This design was run with a modified .lib file in place of the original IHP SG13G2 PDK's. Gate delays, capacitances and power were changed (see the excerpt below), so these are not the results of the original IHP SG13G2. The PDK's .lef, .gds and wire RC files are unchanged.

[config.mk]
export PLATFORM = ihp-sg13g2
export DESIGN_NAME = uart_tx_fifo_flat
export DESIGN_NICKNAME = d
export VERILOG_FILES = /design/src/rtl/uart_tx_fifo_if.sv /design/src/rtl/uart_tx_fifo.sv /design/src/flat_wrapper.sv
export SDC_FILE = /design/constraint.sdc
export NUM_CORES = 1
export LEC_CHECK = 0
export BUFFER_PORTS_ARGS = -buffer_cell sg13g2_buf_2
export CAP_MARGIN = 10
export CELL_PAD_IN_SITES_DETAIL_PLACEMENT = 1
export CELL_PAD_IN_SITES_GLOBAL_PLACEMENT = 2
export CORE_AREA = 24 24 190 193
export DETAILED_ROUTE_END_ITERATION = 8
export DIE_AREA = 0 0 214 217
export HOLD_SLACK_MARGIN = 0.15
export LIB_FILES = /design/modified/sg13g2_stdcell_typ_1p20V_25C.lib
export PLACE_DENSITY = 0.9
export SYNTH_ARGS = -nofsm -noshare
export SYNTH_HDL_FRONTEND = slang
export SYNTH_SLANG_ARGS = --single-unit
[constraint.sdc]
create_clock -name clk -period 2.05 [get_ports clk]
set_input_delay 0.1025 -clock clk [delete_from_list [all_inputs] [get_ports clk]]
set_output_delay 0.1025 -clock clk [all_outputs]
set_load 0.05 [all_outputs]
[src/rtl/uart_tx_fifo_if.sv]
// -----------------------------------------------------------------------------
// uart_tx_fifo_if
// Purpose : Bundles the signals around uart_tx_fifo. On one side is the
//           mem_ctl write and status path. On the other side is the uart_tx
//           start strobe, data byte and busy handshake.
// Modports:
//   slave  - the FIFO itself (drives status and the uart_tx strobe/data).
//   master - the surroundings (mem_ctl writes and flush, uart_tx busy).
// Signals :
//   wr_en, wr_data, flush           - push / discard requests from mem_ctl
//   full, empty, level, overflow    - registered status back to mem_ctl
//   uart_tx_en, uart_tx_data        - one-cycle start strobe and byte to uart_tx
//   uart_tx_busy                    - uart_tx frame in progress
//   drop_count                      - present only when UART_TX_FIFO_STATS_EN
//                                     is defined
// -----------------------------------------------------------------------------
interface uart_tx_fifo_if #(
   parameter int DEPTH_LOG2 = 4
);
   logic                  wr_en;
   logic [7:0]            wr_data;
   logic                  flush;
   logic                  full;
   logic                  empty;
   logic [DEPTH_LOG2:0]   level;
   logic                  overflow;
   logic                  uart_tx_en;
   logic [7:0]            uart_tx_data;
   logic                  uart_tx_busy;
`ifdef UART_TX_FIFO_STATS_EN
   logic [7:0]            drop_count;
`endif

   modport slave (
      input  wr_en, wr_data, flush, uart_tx_busy,
      output full, empty, level, overflow, uart_tx_en, uart_tx_data
`ifdef UART_TX_FIFO_STATS_EN
      , output drop_count
`endif
   );

   modport master (
      output wr_en, wr_data, flush, uart_tx_busy,
      input  full, empty, level, overflow, uart_tx_en, uart_tx_data
`ifdef UART_TX_FIFO_STATS_EN
      , input drop_count
`endif
   );
endinterface

[src/rtl/uart_tx_fifo.sv]
// -----------------------------------------------------------------------------
// uart_tx_fifo
// Purpose : Byte FIFO between the mem_ctl UART data-register write strobe and
//           the uart_tx serializer. Writes are queued and do not wait for
//           uart_tx. A small FSM starts one uart_tx frame per queued byte.
// Ports   :
//   clk  - system clock; all logic updates on the rising edge
//   rst  - synchronous reset, active high
//   bus  - uart_tx_fifo_if.slave. It carries the mem_ctl write and flush
//          inputs, the registered full/empty/level/overflow status, and the
//          uart_tx_en/uart_tx_data/uart_tx_busy handshake.
// Options : Define UART_TX_FIFO_STATS_EN to add bus.drop_count. This is an
//           8-bit saturating count of rejected pushes, cleared by rst and by
//           flush.
// -----------------------------------------------------------------------------
module uart_tx_fifo #(
   parameter int DEPTH      = 16,
   parameter int DEPTH_LOG2 = 4
) (
   input  logic           clk,
   input  logic           rst,
   uart_tx_fifo_if.slave  bus
);

   localparam int LEVEL_W = DEPTH_LOG2 + 1;
   localparam logic [DEPTH_LOG2-1:0] PTR_ONE   = DEPTH_LOG2'(1);
   localparam logic [LEVEL_W-1:0]    LEVEL_ONE = LEVEL_W'(1);
   localparam logic [LEVEL_W-1:0]    LEVEL_MAX = LEVEL_W'(DEPTH);

   typedef enum logic [1:0] {
      IDLE,
      WAIT_BUSY,
      WAIT_DONE
   } state_t;

   logic [7:0]            mem [DEPTH];
   logic [DEPTH_LOG2-1:0] wr_ptr_reg;
   logic [DEPTH_LOG2-1:0] rd_ptr_reg;
   logic [LEVEL_W-1:0]    level_reg;
   logic [LEVEL_W-1:0]    level_next;
   logic                  full_reg;
   logic                  empty_reg;
   logic                  overflow_reg;
   logic                  tx_en_reg;
   logic [7:0]            tx_data_reg;
   state_t                state_reg;
   state_t                state_next;
   logic [1:0]            tmo_reg;
   logic [1:0]            tmo_next;
   logic                  push;
   logic                  drop;
   logic                  launch;

   // full is the registered flag. A push against a full FIFO is dropped even
   // when a launch frees a slot in the same cycle. flush overrides everything.
   assign push = bus.wr_en && !full_reg && !bus.flush;
   assign drop = bus.wr_en &&  full_reg && !bus.flush;

   // ---------------------------------------------------------------------------
   // Launch FSM: next state and launch decision
   // ---------------------------------------------------------------------------
   always_comb begin
      state_next = state_reg;
      tmo_next   = tmo_reg;
      launch     = 1'b0;
      case (state_reg)
         IDLE: begin
            // A flush in the same cycle suppresses the launch.
            if (!empty_reg && !bus.uart_tx_busy && !bus.flush) begin
               launch     = 1'b1;
               state_next = WAIT_BUSY;
               tmo_next   = 2'd0;
            end
         end
         WAIT_BUSY: begin
            // If uart_tx never reports busy, treat the byte as sent after
            // three cycles so the queue cannot lock up.
            if (bus.uart_tx_busy) begin
               state_next = WAIT_DONE;
            end else if (tmo_reg == 2'd2) begin
               state_next = IDLE;
            end else begin
               tmo_next = tmo_reg + 2'd1;
            end
         end
         WAIT_DONE: begin
            if (!bus.uart_tx_busy) begin
               state_next = IDLE;
            end
         end
         default: state_next = IDLE;
      endcase
   end

   always_comb begin
      level_next = level_reg;
      case ({push, launch})
         2'b10:   level_next = level_reg + LEVEL_ONE;
         2'b01:   level_next = level_reg - LEVEL_ONE;
         default: level_next = level_reg;
      endcase
   end

   // ---------------------------------------------------------------------------
   // Storage: plain array write, registered read through tx_data_reg
   // ---------------------------------------------------------------------------
   always_ff @(posedge clk) begin
      if (push) begin
         mem[wr_ptr_reg] <= bus.wr_data;
      end
   end

   // ---------------------------------------------------------------------------
   // Pointers, level and status flags
   // ---------------------------------------------------------------------------
   always_ff @(posedge clk) begin
      if (rst || bus.flush) begin
         wr_ptr_reg   <= '0;
         rd_ptr_reg   <= '0;
         level_reg    <= '0;
         full_reg     <= 1'b0;
         empty_reg    <= 1'b1;
         overflow_reg <= 1'b0;
      end else begin
         if (push) begin
            wr_ptr_reg <= wr_ptr_reg + PTR_ONE;
         end
         if (launch) begin
            rd_ptr_reg <= rd_ptr_reg + PTR_ONE;
         end
         level_reg <= level_next;
         full_reg  <= (level_next == LEVEL_MAX);
         empty_reg <= (level_next == '0);
         if (drop) begin
            overflow_reg <= 1'b1;
         end
      end
   end

   // ---------------------------------------------------------------------------
   // FSM state and uart_tx outputs. flush does not touch these, so a frame
   // already in flight completes normally.
   // ---------------------------------------------------------------------------
   always_ff @(posedge clk) begin
      if (rst) begin
         state_reg   <= IDLE;
         tmo_reg     <= 2'd0;
         tx_en_reg   <= 1'b0;
         tx_data_reg <= 8'h00;
      end else begin
         state_reg <= state_next;
         tmo_reg   <= tmo_next;
         tx_en_reg <= launch;
         if (launch) begin
            tx_data_reg <= mem[rd_ptr_reg];
         end
      end
   end

   assign bus.full         = full_reg;
   assign bus.empty        = empty_reg;
   assign bus.level        = level_reg;
   assign bus.overflow     = overflow_reg;
   assign bus.uart_tx_en   = tx_en_reg;
   assign bus.uart_tx_data = tx_data_reg;

`ifdef UART_TX_FIFO_STATS_EN
   logic [7:0] drop_count_reg;

   always_ff @(posedge clk) begin
      if (rst || bus.flush) begin
         drop_count_reg <= 8'h00;
      end else if (drop && (drop_count_reg != 8'hFF)) begin
         drop_count_reg <= drop_count_reg + 8'h01;
      end
   end

   assign bus.drop_count = drop_count_reg;
`endif

endmodule

[src/flat_wrapper.sv]
// flat-port wrapper written by rule: the top's interface ports become plain ports
module uart_tx_fifo_flat 
#(
   parameter int DEPTH      = 16,
   parameter int DEPTH_LOG2 = 4
)
  (clk, rst, bus_wr_en, bus_wr_data, bus_flush, bus_uart_tx_busy, bus_full, bus_empty, bus_level, bus_overflow, bus_uart_tx_en, bus_uart_tx_data);
  uart_tx_fifo_if #(.DEPTH_LOG2(DEPTH_LOG2)) bus_i ();
  input  logic clk;
  input  logic rst;
  input wire logic [$bits(bus_i.wr_en)-1:0] bus_wr_en;
  input wire logic [$bits(bus_i.wr_data)-1:0] bus_wr_data;
  input wire logic [$bits(bus_i.flush)-1:0] bus_flush;
  input wire logic [$bits(bus_i.uart_tx_busy)-1:0] bus_uart_tx_busy;
  output wire logic [$bits(bus_i.full)-1:0] bus_full;
  output wire logic [$bits(bus_i.empty)-1:0] bus_empty;
  output wire logic [$bits(bus_i.level)-1:0] bus_level;
  output wire logic [$bits(bus_i.overflow)-1:0] bus_overflow;
  output wire logic [$bits(bus_i.uart_tx_en)-1:0] bus_uart_tx_en;
  output wire logic [$bits(bus_i.uart_tx_data)-1:0] bus_uart_tx_data;
  assign bus_i.wr_en = bus_wr_en;
  assign bus_i.wr_data = bus_wr_data;
  assign bus_i.flush = bus_flush;
  assign bus_i.uart_tx_busy = bus_uart_tx_busy;
  assign bus_full = bus_i.full;
  assign bus_empty = bus_i.empty;
  assign bus_level = bus_i.level;
  assign bus_overflow = bus_i.overflow;
  assign bus_uart_tx_en = bus_i.uart_tx_en;
  assign bus_uart_tx_data = bus_i.uart_tx_data;
  uart_tx_fifo #(.DEPTH(DEPTH), .DEPTH_LOG2(DEPTH_LOG2)) u_core (.clk(clk), .rst(rst), .bus(bus_i));
endmodule
[ihp-sg13g2_excerpts/config.mk]
# Some lines of ihp-sg13g2/config.mk
# A value set with ?= is a default, which the design's own settings replace.
export DONT_USE_CELLS += \
sg13g2_lgcp_1 \
sg13g2_sighold \
sg13g2_slgcp_1 \
sg13g2_dfrbp_2
export CORE_MARGIN ?= 17.5
export PLACE_DENSITY ?= 0.65
export MIN_ROUTING_LAYER    ?= Metal2
export MAX_ROUTING_LAYER    ?= Metal5
[ihp-sg13g2_excerpts/tech.lef]
# Some lines of ihp-sg13g2/lef/sg13g2_tech.lef
LAYER Metal2
  TYPE ROUTING ;
  DIRECTION VERTICAL ;
  PITCH 0.48 ;
  WIDTH 0.20 ;
END Metal2
LAYER Metal3
  TYPE ROUTING ;
  DIRECTION HORIZONTAL ;
  PITCH 0.42 ;
  WIDTH 0.20 ;
END Metal3
LAYER Metal4
  TYPE ROUTING ;
  DIRECTION VERTICAL ;
  PITCH 0.48 ;
  WIDTH 0.20 ;
END Metal4
LAYER Metal5
  TYPE ROUTING ;
  DIRECTION HORIZONTAL ;
  PITCH 0.42 ;
  WIDTH 0.20 ;
END Metal5
# Some lines of ihp-sg13g2/lef/sg13g2_stdcell.lef
SITE CoreSite
  CLASS CORE ;
  SIZE 0.48 BY 3.78 ;
END CoreSite
[ihp-sg13g2_excerpts/setRC.tcl]
# Some lines of ihp-sg13g2/setRC.tcl
# Resistance in kohm and capacitance in pF, per um of wire. Final timing uses extracted values instead.
set_layer_rc -layer Metal2 -resistance 2.53519E-03 -capacitance 1.69121E-04
set_layer_rc -layer Metal3 -resistance 1.54329E-03 -capacitance 1.82832E-04
set_layer_rc -layer Metal4 -resistance 6.31424E-04 -capacitance 1.66454E-04
set_layer_rc -layer Metal5 -resistance 6.84051E-04 -capacitance 8.57431E-05
set_wire_rc -signal -resistance 2.07259E-03 -capacitance 1.73072E-04
set_wire_rc -clock -resistance 2.48603E-03 -capacitance 1.44812E-04
[ihp-sg13g2_excerpts/modified/cells.lib]
/* modified .lib (not the original values) */
/* Excerpt of the modified library that the flow read. It holds, for a selection of cell families,
   the type with the most instances after synthesis. Some cells of the worst setup path after layout
   are included. Delay tables are given for some arcs of that path, cut to the rows and columns near
   its slews and loads. Of an arc's conditions, only those that set its delay on the path are kept.
   Further tables are examples, with their first few index points only. Everything else is left out.
   */
/* /design/modified/sg13g2_stdcell_typ_1p20V_25C.lib (modified) */
library (sg13g2_stdcell_typ_1p20V_25C) {
  delay_model : table_lookup;
  capacitive_load_unit (1,pf);
  leakage_power_unit : "1pW";
  time_unit : "1ns";
  voltage_unit : "1V";
  nom_voltage : 1.2;
  power_lut_template (POWER_7x7ds1) {
    variable_1 : input_transition_time;
    variable_2 : total_output_net_capacitance;
  }
  lu_table_template (TIMING_DELAY_7x7ds1) {
    variable_1 : input_net_transition;
    variable_2 : total_output_net_capacitance;
  }
  power_lut_template (passive_POWER_7x1ds1) {
    variable_1 : input_transition_time;
  }
  cell (sg13g2_a21oi_1) {
    area : 9.072;
    cell_leakage_power : 99.595;
    pin (Y) {
      direction : "output";
      function : "!((A1*A2)+B1)";
      max_capacitance : 0.3;
      timing () {
        related_pin : "A1";
        timing_sense : negative_unate;
        timing_type : combinational;
        cell_rise (TIMING_DELAY_7x7ds1) {
          index_1 ("0.0186, 0.0966, 0.174");
          index_2 ("0.001, 0.0234, 0.039");
          values ( \
            "0.0656743, 0.250184, 0.37623", \
            "0.101707, 0.295627, 0.422267", \
            "0.121431, 0.333833, 0.462084" \
          );
        }
      }
    }
    pin (A1) {
      direction : "input";
      capacitance : 0.00325503;
      rise_capacitance : 0.00322479;
      fall_capacitance : 0.00328527;
    }
    pin (A2) {
      direction : "input";
      capacitance : 0.00329345;
      rise_capacitance : 0.00334349;
      fall_capacitance : 0.00324341;
    }
    pin (B1) {
      direction : "input";
      capacitance : 0.00310855;
      rise_capacitance : 0.0031847;
      fall_capacitance : 0.00303241;
    }
  }
  cell (sg13g2_and2_1) {
    area : 9.072;
    cell_leakage_power : 112.84;
    pin (X) {
      direction : "output";
      function : "(A*B)";
      max_capacitance : 0.3;
      timing () {
        related_pin : "A";
        timing_sense : positive_unate;
        timing_type : combinational;
        cell_rise (TIMING_DELAY_7x7ds1) {
          index_1 ("0.0186, 0.0966, 0.174");
          index_2 ("0.001, 0.0234, 0.039");
          values ( \
            "0.0749162, 0.152643, 0.202027", \
            "0.111291, 0.190117, 0.239415", \
            "0.13516, 0.21492, 0.264474" \
          );
        }
      }
    }
    pin (A) {
      direction : "input";
      capacitance : 0.00310192;
      rise_capacitance : 0.00310413;
      fall_capacitance : 0.0030997;
    }
    pin (B) {
      direction : "input";
      capacitance : 0.00309407;
      rise_capacitance : 0.00315919;
      fall_capacitance : 0.00302894;
    }
  }
  cell (sg13g2_buf_1) {
    area : 7.2576;
    cell_leakage_power : 83.8409;
    pin (X) {
      direction : "output";
      function : "A";
      max_capacitance : 0.3;
      timing () {
        related_pin : "A";
        timing_sense : positive_unate;
        timing_type : combinational;
        cell_fall (TIMING_DELAY_7x7ds1) {
          index_1 ("0.174, 0.3294");
          index_2 ("0.039, 0.0648, 0.108");
          values ( \
            "0.194552, 0.250993, 0.345025", \
            "0.224961, 0.281465, 0.375528" \
          );
        }
      }
      internal_power () {
        related_pin : "A";
        rise_power (POWER_7x7ds1) {
          index_1 ("0.0186, 0.0966");
          index_2 ("0.001, 0.0234, 0.039");
          values ( \
            "0.00702874, 0.00753304, 0.00752008", \
            "0.00669495, 0.00710831, 0.00720277" \
          );
        }
      }
    }
    pin (A) {
      direction : "input";
      capacitance : 0.00215022;
      rise_capacitance : 0.00217809;
      fall_capacitance : 0.00212235;
    }
  }
  cell (sg13g2_dfrbpq_1) {
    area : 48.9888;
    cell_leakage_power : 653.46;
    pin (Q) {
      direction : "output";
      function : "IQ";
      max_capacitance : 0.3;
      timing () {
        related_pin : "CLK";
        timing_sense : non_unate;
        timing_type : rising_edge;
        cell_fall (TIMING_DELAY_7x7ds1) {
          index_1 ("0.0186, 0.0966, 0.174");
          index_2 ("0.001, 0.0234");
          values ( \
            "0.208285, 0.282309", \
            "0.259057, 0.333252", \
            "0.293189, 0.367344" \
          );
        }
      }
    }
    pin (CLK) {
      direction : "input";
      capacitance : 0.00318513;
      rise_capacitance : 0.00341475;
      fall_capacitance : 0.00291724;
      internal_power () {
        rise_power (passive_POWER_7x1ds1) {
          index_1 ("0.0186, 0.0966");
          values ( \
            "0.0153551, 0.0148181" \
          );
        }
      }
    }
    pin (D) {
      direction : "input";
      capacitance : 0.00163256;
      rise_capacitance : 0.00162096;
      fall_capacitance : 0.00164418;
    }
    pin (RESET_B) {
      direction : "input";
      capacitance : 0.00584966;
      rise_capacitance : 0.00586108;
      fall_capacitance : 0.00584014;
    }
    ff (IQ,IQN) {
      clear : "RESET_B'";
      clocked_on : "CLK";
      next_state : "D";
    }
  }
  cell (sg13g2_inv_1) {
    area : 5.4432;
    cell_leakage_power : 73.0837;
    pin (Y) {
      direction : "output";
      function : "!(A)";
      max_capacitance : 0.3;
      timing () {
        related_pin : "A";
        timing_sense : negative_unate;
        timing_type : combinational;
        cell_rise (TIMING_DELAY_7x7ds1) {
          index_1 ("0.0186, 0.0966, 0.174");
          index_2 ("0.001, 0.0234, 0.039");
          values ( \
            "0.0183026, 0.0755582, 0.114042", \
            "0.0354517, 0.113367, 0.153384", \
            "0.0440188, 0.143317, 0.188001" \
          );
        }
      }
    }
    pin (A) {
      direction : "input";
      capacitance : 0.0030395;
      rise_capacitance : 0.00309435;
      fall_capacitance : 0.00298465;
    }
  }
  cell (sg13g2_mux2_1) {
    area : 18.144;
    cell_leakage_power : 172.437;
    pin (X) {
      direction : "output";
      function : "(!S*A0)+(S*A1)";
      max_capacitance : 0.3;
      timing () {
        related_pin : "S";
        timing_sense : negative_unate;
        timing_type : combinational;
        when : "(A0 * !A1)";
        cell_rise (TIMING_DELAY_7x7ds1) {
          index_1 ("0.174, 0.3294");
          index_2 ("0.001, 0.0234");
          values ( \
            "0.178052, 0.250838", \
            "0.208916, 0.28177" \
          );
        }
      }
      internal_power () {
        related_pin : "S";
        rise_power (POWER_7x7ds1) {
          index_1 ("0.0186, 0.0966, 0.174");
          index_2 ("0.001, 0.0234, 0.039");
          values ( \
            "0.00925831, 0.00964652, 0.00967457", \
            "0.00916514, 0.00953366, 0.00959323", \
            "0.00913331, 0.00942962, 0.00949246" \
          );
        }
      }
    }
    pin (A0) {
      direction : "input";
      capacitance : 0.00319763;
      rise_capacitance : 0.00324646;
      fall_capacitance : 0.00314879;
    }
    pin (A1) {
      direction : "input";
      capacitance : 0.0033173;
      rise_capacitance : 0.00336594;
      fall_capacitance : 0.00326867;
    }
    pin (S) {
      direction : "input";
      capacitance : 0.00580786;
      rise_capacitance : 0.00586108;
      fall_capacitance : 0.00575463;
    }
  }
  cell (sg13g2_nand2_1) {
    area : 7.2576;
    cell_leakage_power : 89.3702;
    pin (Y) {
      direction : "output";
      function : "!(A*B)";
      max_capacitance : 0.3;
    }
    pin (A) {
      direction : "input";
      capacitance : 0.00297251;
      rise_capacitance : 0.00301547;
      fall_capacitance : 0.00292955;
    }
    pin (B) {
      direction : "input";
      capacitance : 0.00306746;
      rise_capacitance : 0.00318891;
      fall_capacitance : 0.00294601;
    }
  }
  cell (sg13g2_nand2b_2) {
    area : 14.5152;
    pin (Y) {
      direction : "output";
      function : "!(!A_N*B)";
      max_capacitance : 0.6;
      timing () {
        related_pin : "A_N";
        timing_sense : positive_unate;
        timing_type : combinational;
        cell_fall (TIMING_DELAY_7x7ds1) {
          index_1 ("0.0186, 0.0966");
          index_2 ("0.0468, 0.078, 0.1296");
          values ( \
            "0.267291, 0.362063, 0.518212", \
            "0.321816, 0.41671, 0.573055" \
          );
        }
      }
    }
    pin (A_N) {
      direction : "input";
      capacitance : 0.00226567;
      rise_capacitance : 0.00229905;
      fall_capacitance : 0.0022323;
    }
    pin (B) {
      direction : "input";
      capacitance : 0.00578413;
      rise_capacitance : 0.00587963;
      fall_capacitance : 0.00568863;
    }
  }
  cell (sg13g2_nor2_1) {
    area : 7.2576;
    cell_leakage_power : 91.2159;
    pin (Y) {
      direction : "output";
      function : "!(A+B)";
      max_capacitance : 0.3;
    }
    pin (A) {
      direction : "input";
      capacitance : 0.00316231;
      rise_capacitance : 0.00313267;
      fall_capacitance : 0.00319195;
    }
    pin (B) {
      direction : "input";
      capacitance : 0.00303582;
      rise_capacitance : 0.00311248;
      fall_capacitance : 0.00295915;
    }
  }
  cell (sg13g2_nor4_1) {
    area : 10.8864;
    pin (Y) {
      direction : "output";
      function : "!(A+B+C+D)";
      max_capacitance : 0.3;
      timing () {
        related_pin : "C";
        timing_sense : negative_unate;
        timing_type : combinational;
        cell_rise (TIMING_DELAY_7x7ds1) {
          index_1 ("0.0966, 0.174, 0.3294");
          index_2 ("0.001, 0.0234, 0.039");
          values ( \
            "0.154389, 0.495791, 0.729404", \
            "0.175955, 0.526882, 0.760677", \
            "0.207344, 0.589589, 0.825703" \
          );
        }
      }
    }
    pin (A) {
      direction : "input";
      capacitance : 0.00310622;
      rise_capacitance : 0.0030705;
      fall_capacitance : 0.00314193;
    }
    pin (B) {
      direction : "input";
      capacitance : 0.00312312;
      rise_capacitance : 0.00311362;
      fall_capacitance : 0.0031326;
    }
    pin (C) {
      direction : "input";
      capacitance : 0.00309122;
      rise_capacitance : 0.00310562;
      fall_capacitance : 0.00307682;
    }
    pin (D) {
      direction : "input";
      capacitance : 0.00294589;
      rise_capacitance : 0.00304144;
      fall_capacitance : 0.00285036;
    }
  }
  cell (sg13g2_o21ai_1) {
    area : 9.072;
    cell_leakage_power : 120.308;
    pin (Y) {
      direction : "output";
      function : "!((A1+A2)*B1)";
      max_capacitance : 0.3;
      timing () {
        related_pin : "A1";
        timing_sense : negative_unate;
        timing_type : combinational;
        cell_rise (TIMING_DELAY_7x7ds1) {
          index_1 ("0.0186, 0.0966, 0.174");
          index_2 ("0.001, 0.0234");
          values ( \
            "0.0661731, 0.221391", \
            "0.0943948, 0.253472", \
            "0.112745, 0.280927" \
          );
        }
      }
    }
    pin (A1) {
      direction : "input";
      capacitance : 0.00407958;
      rise_capacitance : 0.00419166;
      fall_capacitance : 0.00396749;
    }
    pin (A2) {
      direction : "input";
      capacitance : 0.00404213;
      rise_capacitance : 0.00426832;
      fall_capacitance : 0.00381593;
    }
    pin (B1) {
      direction : "input";
      capacitance : 0.00388365;
      rise_capacitance : 0.00399254;
      fall_capacitance : 0.00377476;
    }
  }
  cell (sg13g2_or3_1) {
    area : 12.7008;
    cell_leakage_power : 86.5653;
    pin (X) {
      direction : "output";
      function : "(A+B+C)";
      max_capacitance : 0.3;
      timing () {
        related_pin : "A";
        timing_sense : positive_unate;
        timing_type : combinational;
        cell_rise (TIMING_DELAY_7x7ds1) {
          index_1 ("0.0186, 0.0966");
          index_2 ("0.001, 0.0234, 0.039");
          values ( \
            "0.0477717, 0.0978258, 0.130171", \
            "0.0780271, 0.128373, 0.160689" \
          );
        }
      }
    }
    pin (A) {
      direction : "input";
      capacitance : 0.00373569;
      rise_capacitance : 0.00375093;
      fall_capacitance : 0.00372047;
    }
    pin (B) {
      direction : "input";
      capacitance : 0.00363979;
      rise_capacitance : 0.00369271;
      fall_capacitance : 0.00358687;
    }
    pin (C) {
      direction : "input";
      capacitance : 0.00346044;
      rise_capacitance : 0.00359912;
      fall_capacitance : 0.00332176;
    }
  }
  cell (sg13g2_tiehi) {
    area : 7.2576;
    cell_leakage_power : 37.1623;
    pin (L_HI) {
      direction : "output";
      function : "1";
    }
  }
  cell (sg13g2_xnor2_1) {
    area : 14.5152;
    cell_leakage_power : 200.61;
    pin (Y) {
      direction : "output";
      function : "!(A^B)";
      max_capacitance : 0.3;
      timing () {
        related_pin : "A";
        timing_sense : non_unate;
        timing_type : combinational;
        cell_rise (TIMING_DELAY_7x7ds1) {
          index_1 ("0.0186, 0.0966, 0.174");
          index_2 ("0.001, 0.0234");
          values ( \
            "0.0718029, 0.246068", \
            "0.108158, 0.28853", \
            "0.130742, 0.325204" \
          );
        }
      }
    }
    pin (A) {
      direction : "input";
      capacitance : 0.00663371;
      rise_capacitance : 0.00667288;
      fall_capacitance : 0.00659455;
    }
    pin (B) {
      direction : "input";
      capacitance : 0.00600421;
      rise_capacitance : 0.00602934;
      fall_capacitance : 0.00597907;
    }
  }
}
# results with the modified .lib
## Yosys cells after proc, flatten, opt, wreduce, memory -nomap -nowiden

Memory sizes are Yosys's and may differ from the RTL's. A register that Yosys moved wholly into a read port is not among the register bits.
Index checks and enable logic that the tools add are counted.

- Memories: 1
- Logic and storage cells: 56
- Register bits after elaboration: 21
- Bits of input ports: 13
- Bits in writable memories: 128

Memories:

| name | words | width | read ports | clocked after Yosys merged registers in | write ports | RTL line | RTL |
|---|---|---|---|---|---|---|---|
| u_core.mem | 16 | 8 | 1 | 1 | 1 | uart_tx_fifo.sv:36 | `logic [7:0] mem [DEPTH];` |

- Equality and inequality tests: 11
- $add $sub $neg: 5
- Mux-type cells: 14
- Reduce and logical (&&, ||, !) cells: 16

Operator list:

| operator | number |
|---|---|
| 2-to-1 mux 2 bit | 7 |
| case mux 5 bit (2 select lines) | 1 |
| adder 4 x 1 -> 4 bit (second input constant) | 2 |
| equality test 2 bit (second input constant) | 3 |
| logical AND 1 bit | 6 |
| != test 2 bit (second input constant) | 3 |
| case mux 2 bit (3 select lines) | 1 |
| adder 5 x 1 -> 5 bit (second input constant) | 1 |
| equality test 5 bit (second input constant) | 1 |
| zero test 5 bit | 1 |
| subtractor 5 x 1 -> 5 bit (second input constant) | 1 |
| equality test 2 x 1 -> 1 bit (second input constant) | 2 |
| zero test 1 bit | 4 |
| 2-to-1 mux 1 bit | 4 |
| case mux 2 bit (2 select lines) | 1 |
| AND reduction 4 bit | 1 |
| != test 3 x 2 -> 1 bit (second input constant) | 1 |
| AND reduction 3 bit | 1 |
| adder 2 x 1 -> 2 bit (second input constant) | 1 |
| zero test 2 bit | 1 |
| != test 2 x 1 -> 1 bit (second input constant) | 1 |
| nonzero test 2 bit | 1 |
| logical OR 1 bit | 1 |

## Depth between registers and ports, before layout

- Depth after elaboration: 8
- Gate-level depth with buffers: 7

## Worst setup path before layout

OpenSTA, ideal clock, no wires.

- Path type: register -> register
- Start: reg u_core.full_reg, in the netlist u_core.bus.full
- End: mem u_core.mem[7][0]
- Required time: 1.890 ns
- Slack: 0.498 ns
- Arrival: 1.392 ns
- Setup time: 0.160 ns
- Stages on the path, launching flop included: 7
- Buffers on the path: 2
- Path through: dfrbpq_1 -> nand2b_2 -> buf_4 -> nor4_1 -> nand2_1 -> buf_4 -> mux2_1

- Cells in the longest elaborated chain, start to end: 5

Ends and longest elaborated chain:

| element | RTL line | RTL |
|---|---|---|
| from (decl) | uart_tx_fifo.sv:41 | `logic full_reg;` |
| from (signal assigned) | uart_tx_fifo.sv:132 | `full_reg <= (level_next == LEVEL_MAX);` |
| zero test 1 bit | uart_tx_fifo.sv:56 | `assign push = bus.wr_en && !full_reg && !bus.flush;` |
| logical AND 1 bit (2 in a row) | uart_tx_fifo.sv:56 |  |
| 2-to-1 mux 1 bit | uart_tx_fifo.sv:108 | `if (push) begin` |
| 2-to-1 mux 1 bit (not written as such) | uart_tx_fifo.sv:109 | `mem[wr_ptr_reg] <= bus.wr_data;` |
| to (decl) | uart_tx_fifo.sv:36 |  |

Every way passes these cells.

## Worst setup path in the final report

- Start: reg u_core.full_reg, in the netlist u_core.bus.full
- End: mem u_core.mem[7][2]

The elaborated chain is that of the path after synthesis.

## Cells and area after synthesis, for the excerpt's cell types

Cells by type:

| library cell | number | area (um^2) |
|---|---|---|
| dfrbpq_1 | 157 | 7,691.2 |
| mux2_1 | 141 | 2,558.3 |
| buf_1 | 33 | 239.5 |
| nand2_1 | 27 | 196.0 |
| nor2_1 | 22 | 159.7 |
| a21oi_1 | 9 | 81.6 |
| o21ai_1 | 9 | 81.6 |
| xnor2_1 | 8 | 116.1 |
| inv_1 | 8 | 43.5 |
| nor4_1 | 4 | 43.5 |
| and2_1 | 4 | 36.3 |
| or3_1 | 2 | 25.4 |
| nand2b_2 | 1 | 14.5 |
| tiehi | 1 | 7.3 |
| types not in the excerpt (21) | 129 | 2,227.8 |
| total | 555 | 13,522.5 |

## Cell delays on the worst setup path of the routed design

Loads are pin plus wire capacitance. Wire resistance can move a delay away from a plain table lookup.

- Path type: register -> register
- Launch clock arrival: 0.3521 ns

Arc by arc:

| library cell | pins | edges | wire delay to the input (ns) | input transition (ns) | output load (pF) | arc delay (ns) | arrival at the output (ns) |
|---|---|---|---|---|---|---|---|
| dfrbpq_1 | CLK -> Q | rise -> fall | 0.0000 | 0.0254 | 0.0190 | 0.2722 | 0.6242 |
| nand2b_2 | A_N -> Y | fall -> fall | 0.0001 | 0.0892 | 0.0497 | 0.3244 | 0.9487 |
| nor4_1 | C -> Y | fall -> rise | 0.0018 | 0.2212 | 0.0116 | 0.3560 | 1.3065 |
| nand2_1 | B -> Y | rise -> fall | 0.0000 | 0.3272 | 0.0135 | 0.2534 | 1.5600 |
| buf_1 | A -> X | fall -> fall | 0.0003 | 0.1802 | 0.0890 | 0.3037 | 1.8639 |
| mux2_1 | S -> X | fall -> rise | 0.0016 | 0.2724 | 0.0050 | 0.2105 | 2.0760 |

- Arrival: 2.0761 ns
- Required time: 2.2411 ns
- Slack: 0.1650 ns

# results with the modified .lib
==> out/results.txt <==
FP Rows - 44
Core Util, Final - 60.29%
outcome - complete, but fails checks
# port buffers - 29
setup TNS - 0 ns
leading cell types in the layout, fill and taps excluded - dfrbpq_1, tiehi, mux2_1
Die ar. - 46440 um2
cell area after synthesis - 13520 um2
Setup crit start kind - register
GRT Residual Overflow - 0
Rel. slew slack - 83.02%
pins over their fanout limit - 1
drt first pass iters - 4
cell count after synthesis - 555
WP data arrival - 2.08 ns
number of flip-flops in the largest register - 128
Clock Skews - 0.005680 ns
FF+latch count, synth - 157
hold violation total from the final report - 0
warnings from Yosys - 1
Fill cells - 1598
Crit Path Category - register to register
final cell count without fillers - 813
boundary pin count - 30
CTS sink count - 157
Area contributors post-synth - dfrbpq_1, mux2_1, mux4_1
clock tree buffer depth - 3
DRT antenna net count - 0
power density over cell area - 616.4 nW/um2
total CTS buffers - 49
tapcell count - 0
CP Max Fanout - 8
RSZ-0062 raised after global routing - no
Core ar. - 27540 um2
post-synth top area share - 56.88%
final instance area - 16610 um2
cell taking the most area after synthesis - dfrbpq_1
Die Width - 214 um
clock transition at the registers of the reported paths - 0.03 ns
CP cell instances - nand2b_2 > nor4_1 > nand2_1 > buf_1 > mux2_1
Period minus WS final - 1.885 ns
critical path's largest stage delay - 0.36 ns
Max-Cap Viols - 0
routed len/inst - 31.98 um
Setup violations, final - 0
placed insts - 752
TritonCTS clock tree - built
initial antenna violation count - 0
WL final - 26000 um
Synth Flop Type - dfrbpq_1
Synth-to-Final Area Change - 22.80%
share of cells above drive strength 1 - 11.19%
Critical Path RT - 2.24 ns
global-route wire length before repair - 39910 um
Die H - 217 um
placement-stage cell area - 14910 um2
routed via count - 4902
HP Class - input pin to register
Post-DP HPWL - 18590 um
Final Max Tran Viols - 0
Layout Nets - 825
Setup Buffers After CTS - 0
H-tree levels - 5
number of global-route vias before repair - 5420
mean post-synth cell area - 24.37 um2
Final GP Congestion - 0.5165
Worst-Skew Late Latency - 0.36 ns
starting DRC count in detailed routing - 238
maximum number of pins on one net before global-route repair - 17
leakage power - 521.4 nW
crit path max-delay cell type - nor4_1
final worst-path cycle share - 91.95%
vias per cell - 6.030
Distinct cells, synth - 35
GRT Overall Usage - 7.613%
Slew @ Worst Pin - 0.4257 ns
violations in the final reports - max-fanout violations
n_diodes - 0
register area share after synthesis - 56.88%
VDD IR-drop max - 11.44 mV
Remaining DRCs - 0
initial cell density of the core - 49.10%
Root Driver - buf_8
fmax - 0.5305 GHz
crit end category - register
[where the power goes]
part           total, mW  internal (mW)  switching, mW
registers           5.94           5.91         0.0321
logic              0.310          0.152          0.159
clock network       3.98           2.91           1.07
[through the flow]
stage          setup slack (ns)  hold slack, ns  power, mW
2_1_floorplan            0.4978          0.2109      6.204
3_3_place_gp             0.3770          0.2949      6.268
3_5_place_dp             0.2370          0.3140      6.277
4_1_cts                  0.1749          0.1561      10.24
5_1_grt                 0.03663          0.1670      10.42
6_report                 0.1650          0.1699      10.23
[cells in the mapped netlist, drive strengths merged (8+ instances only)]
library cell / count
nor3: 8
mux4: 30
inv: 8
a21oi: 9
mux2: 141
nand4: 9
nor2b: 9
nor2: 22
nand3: 15
xnor2: 8
nand2b: 14
o21ai: 9
dfrbpq: 157
buf: 56
nand2: 28
[cell type report]
class	instances	area [um2]	area share [%]
clock buffer	52	1548	9.320
inverter	8	43.55	0.2622
multi-input combinational	333	5269	31.73
sequential	157	7691	46.32
tie	157	1139	6.862
timing repair buffer	106	914.5	5.507
[worst paths after layout]
path / startpoint / end / slack, ns / depth (start not counted)
max: u_core.bus.full$_SDFF_PP0_ / u_core.mem[7][2]$_DFFE_PP_ / 0.16 / 5
min: bus_wr_data[6] / u_core.mem[6][6]$_DFFE_PP_ / 0.17 / 3
max reg2reg: u_core.bus.full$_SDFF_PP0_ / u_core.mem[7][2]$_DFFE_PP_ / 0.16 / 5
min reg2reg: u_core.bus.overflow$_SDFFE_PP0P_ / u_core.bus.overflow$_SDFFE_PP0P_ / 0.40 / 2
[logic make-up after synthesis]
family	share of synthesized area [%]
other	0.05367
buffers and inverters	4.106
multiplexers	27.37
AO/OA/AOI/OAI	2.172
flip-flops	56.88
XOR/XNOR	1.073
AND/OR/NAND/NOR	8.346
[repair_timing]
item                                   in CTS  in global routing
endpoints found under the hold margin      35                  0
hold buffers                                9                  0
gates resized for setup                     0                  0
[per-layer routing]
| metal | up-vias | GRT usage [%] | wire length (um) |
|---|---|---|---|
| Metal1 | 2518 | - | - |
| Metal2 | 2306 | 19.64 | 14630 |
| Metal3 | 78 | 11.45 | 10790 |
| Metal4 | 0 | 0.2068 | 583 |
| Metal5 | - | 0 | 0 |
[worst max-delay path: cells and delay by family (launching register included)]
family / cells / cell delay (ns)
multiplexers: 1 / 0.21
flip-flops: 1 / 0.27
buffers and inverters: 1 / 0.30
AND/OR/NAND/NOR: 3 / 0.93
No activity file was read; power rests on OpenSTA's default activity.
